$ cat config.mk
export PLATFORM = ihp-sg13g2
export DESIGN_NAME = mod_counter
export DESIGN_NICKNAME = d
export VERILOG_FILES = /design/src/rtl/counter_pkg.sv /design/src/rtl/mod_counter_tick_prescaler.sv /design/src/rtl/mod_counter.sv
export SDC_FILE = /design/constraint.sdc
export NUM_CORES = 1
export LEC_CHECK = 0
export ABC_AREA = 1
export BUFFER_PORTS_ARGS = -buffer_cell sg13g2_buf_2
export CORE_AREA = 20 20 83 86
export DETAILED_ROUTE_END_ITERATION = 8
export DIE_AREA = 0 0 103 106
export MAX_ROUTING_LAYER = Metal4
export SETUP_SLACK_MARGIN = 0.4
export SLEW_MARGIN = 20
export SYNTH_ARGS = -nofsm -noshare
export SYNTH_HDL_FRONTEND = slang
export SYNTH_SLANG_ARGS = --single-unit
$ cat constraint.sdc
create_clock -name clock -period 0.8 [get_ports clock]
set_input_delay 0.12 -clock clock [delete_from_list [all_inputs] [get_ports clock]]
set_output_delay 0.12 -clock clock [all_outputs]
set_load 0.005 [all_outputs]
$ cat src/rtl/counter_pkg.sv
// -----------------------------------------------------------------------------
// counter_pkg
// Shared definitions for the modulo counter family and its prescaler.
//   DIR_UP / DIR_DOWN : encodings of the `up` direction input.
//   clog2_min1()      : ceil(log2(value)) clamped to at least 1, used to size
//                       prescaler registers so PRESCALE = 1 still yields a
//                       one-bit register.
// -----------------------------------------------------------------------------
package counter_pkg;

    localparam logic DIR_UP   = 1'b1;
    localparam logic DIR_DOWN = 1'b0;

    // Smallest bit count able to hold 0..value-1, never less than one bit.
    function automatic int clog2_min1(input int value);
        int result;
        result = 1;
        for (int i = 1; i < 31; i++) begin
            if ((32'sd1 <<< i) < value) begin
                result = i + 1;
            end else begin
                result = result;
            end
        end
        return result;
    endfunction

endpackage : counter_pkg

$ cat src/rtl/mod_counter_tick_prescaler.sv
// -----------------------------------------------------------------------------
// tick_prescaler
// Divides enabled clock cycles by PRESCALE. The internal counter runs
// 0..PRESCALE-1 and advances only while `enable` is high; `tick` is high in
// the cycle the counter sits on its last value with `enable` high, and the
// counter returns to 0 on that edge. `clear` zeroes the counter and masks
// `tick` in the same cycle.
//
// Parameters : PRESCALE  enabled cycles per tick (>= 1)
// Ports      : clock     rising-edge clock
//              reset     asynchronous, active-high reset
//              enable    advance the prescaler
//              clear     synchronous clear, suppresses tick
//              tick      combinational strobe, one per PRESCALE enabled cycles
// -----------------------------------------------------------------------------
module tick_prescaler
    import counter_pkg::*;
#(
    parameter int PRESCALE = 1
) (
    input  logic clock,
    input  logic reset,
    input  logic enable,
    input  logic clear,
    output logic tick
);

    localparam int PRE_W = clog2_min1(PRESCALE);
    localparam logic [PRE_W-1:0] LAST_C = PRE_W'(PRESCALE - 1);

    generate
        if (PRESCALE < 1) begin : g_bad_prescale
            $fatal(1, "tick_prescaler: PRESCALE must be at least 1");
        end
    endgenerate

    logic [PRE_W-1:0] pre_r;
    logic [PRE_W-1:0] pre_nxt_s;
    logic             at_last_s;

    // Terminal-count detect and tick strobe; clear masks the strobe.
    always_comb begin
        at_last_s = (pre_r == LAST_C);
        tick      = enable & ~clear & at_last_s;
    end

    // Next prescaler value: clear > wrap at terminal count > increment > hold.
    always_comb begin
        pre_nxt_s = pre_r;
        if (clear) begin
            pre_nxt_s = {PRE_W{1'b0}};
        end else if (enable) begin
            if (at_last_s) begin
                pre_nxt_s = {PRE_W{1'b0}};
            end else begin
                pre_nxt_s = pre_r + PRE_W'(1);
            end
        end else begin
            pre_nxt_s = pre_r;
        end
    end

    // Prescaler state register with asynchronous reset.
    always_ff @(posedge clock or posedge reset) begin
        if (reset) begin
            pre_r <= {PRE_W{1'b0}};
        end else begin
            pre_r <= pre_nxt_s;
        end
    end

endmodule : tick_prescaler

$ cat src/rtl/mod_counter.sv
// -----------------------------------------------------------------------------
// mod_counter
// Modulo up/down counter with a clock-enable prescaler, synchronous clear,
// optional synchronous load and a registered wrap pulse. Default parameters
// give the free-running 0,1,2,3,0 phase sequence.
//
// Build option: define MOD_COUNTER_LOAD_EN to add the `load`/`load_value`
// ports and load logic. Without it the ports do not exist and the edge
// priority is reset > clear > step.
//
// Parameters : WIDTH       count width in bits
//              MODULO      sequence length, 2 <= MODULO <= 2**WIDTH
//              PRESCALE    enabled cycles per count step, >= 1
// Ports      : clock       rising-edge clock
//              reset       asynchronous, active-high reset
//              enable      advance the prescaler; low holds all state
//              clear       synchronous clear of count and prescaler
//              up          direction, 1 = up, 0 = down (sampled on steps)
//              load        synchronous load (MOD_COUNTER_LOAD_EN only)
//              load_value  value to load, saturated to MODULO-1
//              count       registered count, 0..MODULO-1
//              step        combinational strobe, high when a step is taken
//              wrap        registered pulse, high the cycle after a wrap step
// -----------------------------------------------------------------------------
module mod_counter
    import counter_pkg::*;
#(
    parameter int WIDTH    = 2,
    parameter int MODULO   = 4,
    parameter int PRESCALE = 1
) (
    input  logic             clock,
    input  logic             reset,
    input  logic             enable,
    input  logic             clear,
    input  logic             up,
`ifdef MOD_COUNTER_LOAD_EN
    input  logic             load,
    input  logic [WIDTH-1:0] load_value,
`endif
    output logic [WIDTH-1:0] count,
    output logic             step,
    output logic             wrap
);

    // Terminal value and modulus; the modulus is held at WIDTH+1 bits so
    // MODULO = 2**WIDTH is representable and needs no special case.
    localparam logic [WIDTH-1:0] MAX_C        = WIDTH'(MODULO - 1);
    localparam logic [WIDTH:0]   MODULO_EXT_C = (WIDTH + 1)'(MODULO);

    generate
        if (WIDTH < 1) begin : g_bad_width
            $fatal(1, "mod_counter: WIDTH must be at least 1");
        end
        if ((MODULO < 2) || (MODULO > (1 << WIDTH))) begin : g_bad_modulo
            $fatal(1, "mod_counter: MODULO must lie in 2..2**WIDTH");
        end
        if (PRESCALE < 1) begin : g_bad_prescale
            $fatal(1, "mod_counter: PRESCALE must be at least 1");
        end
    endgenerate

    logic [WIDTH-1:0] count_r;
    logic             wrap_r;
    logic [WIDTH-1:0] count_nxt_s;
    logic             wrap_nxt_s;
    logic             step_s;
    logic             pre_clear_s;
    logic [WIDTH:0]   up_sum_s;
    logic             up_wraps_s;
    logic             down_wraps_s;

`ifdef MOD_COUNTER_LOAD_EN
    logic [WIDTH-1:0] load_sat_s;

    // Saturate out-of-range load values to the top of the legal range.
    always_comb begin
        if ({1'b0, load_value} >= MODULO_EXT_C) begin
            load_sat_s = MAX_C;
        end else begin
            load_sat_s = load_value;
        end
    end

    // A load restarts the prescale interval just like a clear does.
    always_comb begin
        pre_clear_s = clear | load;
    end
`else
    // Only clear restarts the prescale interval in this build.
    always_comb begin
        pre_clear_s = clear;
    end
`endif

    // Step timing; the prescaler also masks the step while clear/load is high.
    tick_prescaler #(
        .PRESCALE (PRESCALE)
    ) u_prescaler (
        .clock  (clock),
        .reset  (reset),
        .enable (enable),
        .clear  (pre_clear_s),
        .tick   (step_s)
    );

    // Wrap detection for both directions, widened for the up case.
    always_comb begin
        up_sum_s     = {1'b0, count_r} + (WIDTH + 1)'(1);
        up_wraps_s   = (up_sum_s == MODULO_EXT_C);
        down_wraps_s = (count_r == {WIDTH{1'b0}});
    end

    // Next count and wrap: clear > load > step > hold; wrap defaults low.
    always_comb begin
        count_nxt_s = count_r;
        wrap_nxt_s  = 1'b0;
        if (clear) begin
            count_nxt_s = {WIDTH{1'b0}};
`ifdef MOD_COUNTER_LOAD_EN
        end else if (load) begin
            count_nxt_s = load_sat_s;
`endif
        end else if (step_s) begin
            if (up == DIR_UP) begin
                if (up_wraps_s) begin
                    count_nxt_s = {WIDTH{1'b0}};
                    wrap_nxt_s  = 1'b1;
                end else begin
                    count_nxt_s = up_sum_s[WIDTH-1:0];
                end
            end else begin
                if (down_wraps_s) begin
                    count_nxt_s = MAX_C;
                    wrap_nxt_s  = 1'b1;
                end else begin
                    count_nxt_s = count_r - WIDTH'(1);
                end
            end
        end else begin
            count_nxt_s = count_r;
        end
    end

    // Count and wrap registers with asynchronous reset.
    always_ff @(posedge clock or posedge reset) begin
        if (reset) begin
            count_r <= {WIDTH{1'b0}};
            wrap_r  <= 1'b0;
        end else begin
            count_r <= count_nxt_s;
            wrap_r  <= wrap_nxt_s;
        end
    end

    // Output drive.
    always_comb begin
        count = count_r;
        wrap  = wrap_r;
        step  = step_s;
    end

endmodule : mod_counter

After elaboration in Yosys (flattened, before gate mapping)
Cells that the tools add are included.
{"block": "word_totals", "regBits": 4, "input_bits": 5, "output_inout_bits": 4, "word_cells": 27}
{"block": "op_classes", "n_addsub": 3, "n_eq_ne": 1, "mux": 13, "n_bitwise": 4, "n_reduce_logical": 3}
{"cell": "$mux W2", "count": 5}
{"cell": "$mux W1", "count": 8}
{"cell": "$reduce_bool A2 Y1", "count": 2}
{"cell": "$add A2 B1 Y3 const B", "count": 1}
{"cell": "$eq A3 B3 Y1 const B", "count": 1}
{"cell": "$and A1 B1 Y1", "count": 2}
{"cell": "$logic_not A2 Y1", "count": 1}
{"cell": "$not A1 Y1", "count": 2}
{"cell": "$sub A2 B1 Y2 const B", "count": 1}
{"cell": "$add A1 B1 Y1 const B", "count": 1}

Longest topological paths before layout
Gate-level depths: netlist (run 1).
{"block": "logic_depth", "word_depth": 6, "mapped_depth": 6}

Modules after synthesis
A second synthesis (run 1) with hierarchy kept.
{"block": "hier_totals", "cells_unflattened": 24, "area_unflattened_um2": 324.8}
{"mod": "mod_counter", "instances": 1, "cells_per_inst": 22, "area_per_inst_um2": 306.6}
{"mod": "tick_prescaler", "instances": 1, "cells_per_inst": 2, "area_per_inst_um2": 18.1}

Worst setup path before layout (run 1)
No wires, ideal clock.
{"block": "synth_path", "kind": "reg-to-reg", "startpoint": "reg count_r[0], in the netlist count[0]", "endpoint": "reg count_r[1], in the netlist count[1]", "t_arrival_ns": 0.469, "path_slack_ns": 0.215, "stages_incl_launch_ff": 7, "period_less_slack_ns": 0.585, "path_cell_list": "dfrbpq_1 -> inv_4 -> nand2_1 -> nand2_1 -> nand2_1 -> nand3_1 -> nand2_1"}
{"block": "synth_between", "elab_chain_cells": 6, "elab_cells_between_ends": 9, "classes_between": "2 x add/sub; 1 x eq/ne; 5 x mux; 1 x reduce/logical"}
{"element": "from (decl)", "line": "mod_counter.sv:63", "rtl": "logic [WIDTH-1:0] count_r;"}
{"element": "from (signal assigned)", "line": "mod_counter.sv:148", "rtl": "count_r <= {WIDTH{1'b0}};"}
{"element": "from (signal assigned)", "line": "mod_counter.sv:151", "rtl": "count_r <= count_nxt_s;"}
{"element": "$add A2 B1 Y3", "line": "mod_counter.sv:109", "rtl": "up_sum_s = {1'b0, count_r} + (WIDTH + 1)'(1);"}
{"element": "$eq A3 B3 Y1", "line": "mod_counter.sv:110", "rtl": "up_wraps_s = (up_sum_s == MODULO_EXT_C);"}
{"element": "$mux W2", "line": "mod_counter.sv:126", "rtl": "if (up_wraps_s) begin"}
{"element": "$mux W2 (*)", "line": "mod_counter.sv:125", "rtl": "if (up == DIR_UP) begin"}
{"element": "$mux W2 (*)", "line": "mod_counter.sv:124", "rtl": "end else if (step_s) begin"}
{"element": "$mux W2 (*)", "line": "mod_counter.sv:118", "rtl": "if (clear) begin"}
Mark *: on every way between the ends. The rest lies on a longest branch, timed or not. The select of a mux whose other input is x is not followed.
A chain may end at the register's enable or synchronous reset.

Worst setup path after layout (run 1)
Ends and elaborated chain as after synthesis.

==> impl_summary.txt, run 1 <==
----------------------------------------------------
[Finish]
  Number of antenna cells inserted ... 0
  Post-layout util ... 0.127
  Share of layout cells above drive strength 1 ... 0.611
  Final-stage net count ... 42
  Post-route insts no fill ... 36
  Area growth, synth to finish ... 54.4%

[Placed design]
  Placed cell count ... 31
  Pre-CTS setup slack ... 0.186 ns
  Placer's final routability congestion estimate ... 0.612
  Input/output buffers ... 8

[Clock tree]
  TritonCTS sink count ... 3
  Maximum buffer depth of the clock tree ... 2
  TritonCTS clock tree ... done
  Total number of H-tree levels ... 1
  Hold_buf cts ... 0
  Clock-pin slew of the registers on the worst-case setup and hold paths ... 0.03 ns
  Clock tree root buffer cell ... sg13g2_buf_2
  Total clock buffers created by CTS ... 3
  Insertion delay of the later-clocked pin in the worst-skew pair ... 0.13 ns

[Status]
  Result of the run ... complete, no violations

[Detailed routing]
  Final wirelength ... 707 µm
  DR iter-0 viols ... 11
  Average wire per standard cell ... 19.6 µm
  Vias post-DR ... 159
  Pre-Repair DR Iteration Count ... 4
  DRC violation count after routing ... 0
  Via-per-instance ratio ... 4.42
  Remaining antenna violation count ... 0

[Yosys]
  Number of library cell types mapped by synthesis ... 11
  Post-synth top area share ... 0.474
  Syn avg cell area ... 13.5 µm²
  Syn_nets ... 28
  Number of synthesis warnings ... 1
  Largest cells by area after synthesis ... sg13g2_dfrbpq_1 (47%), sg13g2_nand2_1 (16%), sg13g2_nand3_1 (5.8%), sg13g2_inv_1 (5.3%), sg13g2_a21oi_2 (4.7%)
  Cell taking the most area after synthesis ... sg13g2_dfrbpq_1
  Synthesized cell area ... 310 µm²
  Cell count after synthesis ... 23
  Post-synthesis sequential element count ... 3
  Sequential fraction of the synthesis area ... 0.474

[GRT]
  Overall track demand over capacity in global routing ... 0.0141
  First-pass GRT wire length ... 1.07 mm
  Via count of the first global-routing pass ... 168
  Initial antenna violation count ... 0
  Leftover overflow at the end of global routing ... 0
  Pin count of the biggest net entering global routing ... 5

[Worst setup path]
  Path type of the worst setup path ... reg -> reg
  Crit path max fanout ... 3
  CP required ... 0.82 ns
  Crit path arrival time ... 0.61 ns
  Startpoint type of the worst setup path ... flop
  Worst setup path startpoint ... count[0]
  Worst flop-to-flop path startpoint ... count[0]
  Category of the worst setup path capture point ... flop

[STA]
  Unrepaired setup endpoints after global routing ... yes
  # setup viols final ... 0
  Final Skew ... 0.00130 ns
  Pins over their fanout limit ... 0
  Worst path setup slack after routing ... 0.208 ns
  Highest attainable clock frequency ... 1690 MHz
  Post-Route Setup TNS ... 0 ns
  Final period demand of the worst path ... 0.592 ns
  Final max-slew violation count ... 0
  Period Utilization, post-route ... 0.740
  Final hold violation count ... 0
  Slew Limit Headroom ... 0.957
  Pin slew with the least headroom to its limit ... 0.107 ns

[Worst hold path]
  Hold_sp ... enable
  Class of the tightest hold or removal check ... in -> reg

[Floorplanning]
  Total I/O pin count ... 9
  Site Rows ... 16
  Die area ... 10,900 µm²
  Die Height ... 106 µm
  Die X-Extent ... 103 µm
  Tapcell Cnt ... 0
  Starting density of the core ... 0.0822
  Core Area ... 3770 µm²

[Power]
  Maximum vdd drop ... 648 µV
  Post-layout power ... 0.544 mW
  Reported leakage power ... 207 nW
  Cell area power density ... 1140 nW/µm²

[Flow run]
  Number of maximum-capacitance constraint violations ... 0

----------------------------------------------------
==> power breakdown <==
group / internal [mW] / switching [mW]
sequential: 0.256 / 0.0266
clock: 0.0767 / 0.0457
combinational: 0.0684 / 0.0702
total: 0.401 / 0.143
==> kinds of logic after synthesis <==
kind of cell | share of synthesized area
compound gates | 0.0760
buf+inv | 0.111
flops | 0.474
simple gates | 0.339
==> critical path, stage by stage, from the launching register on <==
cell             delay (ns)
sg13g2_dfrbpq_2        0.21
sg13g2_inv_4           0.04
sg13g2_nand2_2         0.05
sg13g2_nand2_2         0.05
sg13g2_nand2_2         0.03
sg13g2_nand3_1         0.07
sg13g2_nand2_1         0.04
==> stage by stage <==
step,hold WS [ns],area [µm²]
floorplan,0.253,318
finish,0.191,479
global placement,0.303,390
CTS,0.194,479
global route,0.200,479
detailed placement,0.301,390
==> sequential cells by signal, indices dropped and copies added, names as in the netlist <==
register,flops
wrap,1
count,2
==> placed cells by master (no fill, tap or decap) <==
master            n
sg13g2_buf_2     10
sg13g2_nand2_2    4
sg13g2_inv_1      3
sg13g2_nand2_1    3
sg13g2_inv_2      2
sg13g2_nor2_1     2
sg13g2_nand3_1    2
sg13g2_dfrbpq_2   2
sg13g2_nor2b_2    1
sg13g2_inv_4      1
sg13g2_a21oi_1    1
sg13g2_a21oi_2    1
sg13g2_and2_1     1
sg13g2_buf_16     1
sg13g2_buf_1      1
sg13g2_dfrbpq_1   1
==> cell usage after synthesis <==
library cell,n
sg13g2_nand2_1,7
sg13g2_inv_4,1
sg13g2_nor2b_2,1
sg13g2_and2_1,1
sg13g2_a21oi_2,1
sg13g2_nor2_1,2
sg13g2_inv_2,1
sg13g2_nand3_1,2
sg13g2_dfrbpq_1,3
sg13g2_inv_1,3
sg13g2_a21oi_1,1
==> final cells by class <==
class,instances,area [µm²]
clock buffers,3,27.2
inverters,5,36.3
flip-flops and latches,3,151
fillers,291,3290
repair buffers,9,116
multi-input cells,15,143
clock inverters,1,5.44
==> metal layers <==
layer | global-route usage | wire length (µm)
Metal2 | 0.0179 | 254
Metal5 | - | 0
Metal4 | 0 | 5
Metal3 | 0.0214 | 446
==> timing repair <==
item / 4_1_cts / 5_1_grt
pin swaps: 1 / 0
setup buffers: 1 / 0
resized for setup: 6 / 0
gates cloned: 0 / 0
setup endpoints to repair: 7 / 7
==> final timing paths <==
| check | cells past startpoint | slack (ns) | to |
|---|---|---|---|
| min in group asynchronous | 2 | 0.23 | wrap |
| max reg2reg | 6 | 0.21 | count[1] |
| max | 6 | 0.21 | count[1] |
| max in group asynchronous | 2 | 0.55 | count[1] |
| min reg2reg | 2 | 0.32 | count[1] |
| min | 4 | 0.19 | count[1] |
Note: power is estimated with default switching activity, not from simulation.
==> inputs of run 2 (changes only) <==
- ABC_AREA: 1 -> 0
==> run 2 against run 1 <==
Effect of this change: first-iteration DRC count shrank 27%; sequential cell count is the same; sequential power down 19%; clock power about the same; critical endpoint unchanged; cell area is 15% lower; worst setup slack worse by 0.030 ns; synthesized area fell by 11%; fmax fell by 4.8%; largest cell class unchanged; hold slack lost 0.063 ns; utilization decreased by 1.9 points; via count up 0.63%; count of clock-buffer cells in the layout unchanged.
==> impl_summary.txt, run 2 <==
----------------------------------------------------
[Status]
  Result of the run ... complete, no violations

[Clock tree]
  Clock tree root buffer cell ... sg13g2_buf_2
  Clock-pin slew of the registers on the worst-case setup and hold paths ... 0.03 ns
  Insertion delay of the later-clocked pin in the worst-skew pair ... 0.13 ns
  TritonCTS sink count ... 3
  Total number of H-tree levels ... 1
  Maximum buffer depth of the clock tree ... 2
  Total clock buffers created by CTS ... 3
  Hold_buf cts ... 0
  TritonCTS clock tree ... done
  Post-cts resize count ... 0

[Floorplanning]
  Die area ... 10,900 µm²
  Die Height ... 106 µm
  Starting density of the core ... 0.0731
  Site Rows ... 16
  Core Area ... 3770 µm²
  Tapcell Cnt ... 0
  Die X-Extent ... 103 µm
  Total I/O pin count ... 9

[Flow run]
  Number of maximum-capacitance constraint violations ... 0

[Yosys]
  Number of library cell types mapped by synthesis ... 11
  Cell count after synthesis ... 16
  Post-synth top area share ... 0.533
  Flip-flop cell with the highest count after synthesis ... sg13g2_dfrbpq_1
  Most common library cells after synthesis ... sg13g2_dfrbpq_1 (3), sg13g2_nor2_1 (2), sg13g2_nor2b_1 (2), sg13g2_xnor2_1 (2)
  Post-synthesis sequential element count ... 3
  Syn avg cell area ... 17.2 µm²
  Sequential fraction of the synthesis area ... 0.533
  Syn_nets ... 21
  Number of synthesis warnings ... 1
  Most common cell in the netlist ... sg13g2_dfrbpq_1
  Largest cells by area after synthesis ... sg13g2_dfrbpq_1 (53%), sg13g2_xnor2_1 (11%), sg13g2_mux2_1 (6.6%), sg13g2_nor2b_1 (6.6%), sg13g2_nor2_1 (5.3%)
  Cell taking the most area after synthesis ... sg13g2_dfrbpq_1
  Synthesized cell area ... 276 µm²

[Finish]
  Post-route insts no fill ... 31
  Number of filler cells placed in the layout ... 291
  Area growth, synth to finish ... 47.4%
  Top library cells by usage in the layout, fill and taps aside ... sg13g2_buf_2 (11), sg13g2_buf_1 (3)
  Final-stage net count ... 37
  Flip-flop count of the largest register, all copies and words added ... 2
  Number of antenna cells inserted ... 0
  Share of layout cells above drive strength 1 ... 0.419
  Post-layout util ... 0.108
  Most common library cell in the layout ignoring fill and taps ... sg13g2_buf_2

[GRT]
  Initial antenna violation count ... 0
  Pin count of the biggest net entering global routing ... 6
  Via count of the first global-routing pass ... 172
  Leftover overflow at the end of global routing ... 0
  First-pass GRT wire length ... 1.11 mm
  Overall track demand over capacity in global routing ... 0.0152

[STA]
  Pin slew with the least headroom to its limit ... 0.0963 ns
  Pins over their fanout limit ... 0
  Slew Limit Headroom ... 0.962
  Unrepaired setup endpoints after global routing ... yes
  Post-Route Setup TNS ... 0 ns
  # setup viols final ... 0
  Worst path setup slack after routing ... 0.179 ns
  Final Skew ... 0.000988 ns
  Highest attainable clock frequency ... 1610 MHz
  Final period demand of the worst path ... 0.621 ns
  Final hold violation count ... 0
  Final max-slew violation count ... 0
  Period Utilization, post-route ... 0.777

[Worst hold path]
  Class of the tightest hold or removal check ... in -> reg

[Power]
  Flop pwr share ... 0.556
  Net switching power figure ... 0.0781 mW
  Maximum vdd drop ... 2920 µV
  Reported leakage power ... 211 nW
  Internal power consumption ... 0.335 mW
  Post-layout power ... 0.413 mW
  Cell area power density ... 1020 nW/µm²
  Clock share of power ... 0.300
  Switching part of the total power ... 0.189
  Part of the power in combinational logic ... 0.144

[Detailed routing]
  Uppermost layer routed ... Metal3
  Metal3 routed wirelength ... 480 µm
  Average wire per standard cell ... 23.7 µm
  DR iter-0 viols ... 8
  Pre-Repair DR Iteration Count ... 2
  Via-per-instance ratio ... 5.16
  DRT Metal2 WL ... 254 µm
  Metal4 Wirelength ... 0 µm
  Final wirelength ... 734 µm
  DRC violation count after routing ... 0
  Remaining antenna violation count ... 0
  Vias post-DR ... 160

[Worst setup path]
  Critical path, cell by cell ... xnor2_1, nand2_1, mux2_1
  Critical Path Max Stage Delay ... 0.20 ns
  Crit path max fanout ... 4
  Path type of the worst setup path ... reg -> reg
  Largest delay contributor family on the critical path ... flip-flops
  Startpoint type of the worst setup path ... flop
  Buffering stage count on the worst path with inverters included ... 0
  Crit path arrival time ... 0.64 ns
  CP required ... 0.82 ns
  Slowest stage cell, crit path ... sg13g2_dfrbpq_2
  Category of the worst setup path capture point ... flop

[Placed design]
  Placer's final routability congestion estimate ... 0.645
  Final HPWL DP ... 575 µm
  Placed cell count ... 24
  Pre-CTS setup slack ... 0.174 ns
  Input/output buffers ... 8

----------------------------------------------------
-- run 2: cell types whose count changed in the layout (fill, tap and decap cells not counted), moves of 2 or more --
cell / change
sg13g2_nand2_2: -4
sg13g2_nand2_1: -2
sg13g2_nor2b_1: +2
sg13g2_inv_2: -2
sg13g2_buf_1: +2
sg13g2_xnor2_1: +2
-- run 2: logic make-up after synthesis --
family	synth area share
simple gates	0.243
compound gates	0.0329
flops	0.533
buf+inv	0.0197
xor+xnor	0.105
mux	0.0658
-- run 2: area by class of cell --
| cell class | count | area, µm² | share of cell area |
|---|---|---|---|
| timing repair buffer | 11 | 94.3 | 0.232 |
| sequential | 3 | 151 | 0.371 |
| clock buffer | 3 | 27.2 | 0.0670 |
| clock inverter | 1 | 5.44 | 0.0134 |
| inverter | 1 | 5.44 | 0.0134 |
| multi-input combinational | 12 | 123 | 0.304 |
-- run 2: metrics by stage --
| step | instance area [µm²] | hold slack (ns) |
|---|---|---|
| after floorplan | 279 | 0.176 |
| after global placement | 352 | 0.262 |
| after detailed placement | 352 | 0.264 |
| after CTS | 392 | 0.121 |
| after global routing | 406 | 0.124 |
| final | 406 | 0.129 |
-- run 2: path summary, 6_finish.rpt --
| kind | startpoint | end | slack [ns] | depth (start not counted) |
|---|---|---|---|---|
| min reg2reg | count[1] | wrap | 0.39 | 3 |
| max in group asynchronous | reset | count[1] | 0.55 | 2 |
| max | count[0] | count[1] | 0.18 | 3 |
| min in group asynchronous | reset | wrap | 0.23 | 2 |
| min | clear | count[0] | 0.13 | 2 |
| max reg2reg | count[0] | count[1] | 0.18 | 3 |
-- run 2: what timing repair did --
item / in CTS / in global routing
pin swaps: 0 / 2
setup endpoints to repair: 7 / 7
setup buffers: 1 / 2
-- run 2: metal layers --
| layer | vias up | GRT usage |
|---|---|---|
| Metal5 | - | - |
| Metal1 | 84 | - |
| Metal2 | 76 | 0.0175 |
| Metal4 | 0 | 0 |
| Metal3 | 0 | 0.0244 |
-- run 2: power groups by stage --
stage | sequential, mW | clock, mW | combinational (mW)
CTS | 0.231 | 0.128 | 0.0541
floorplan | 0.232 | 0 | 0.0255
detailed placement | 0.234 | 0 | 0.0507
finish | 0.230 | 0.124 | 0.0593
global placement | 0.233 | 0 | 0.0485
global route | 0.231 | 0.139 | 0.0665
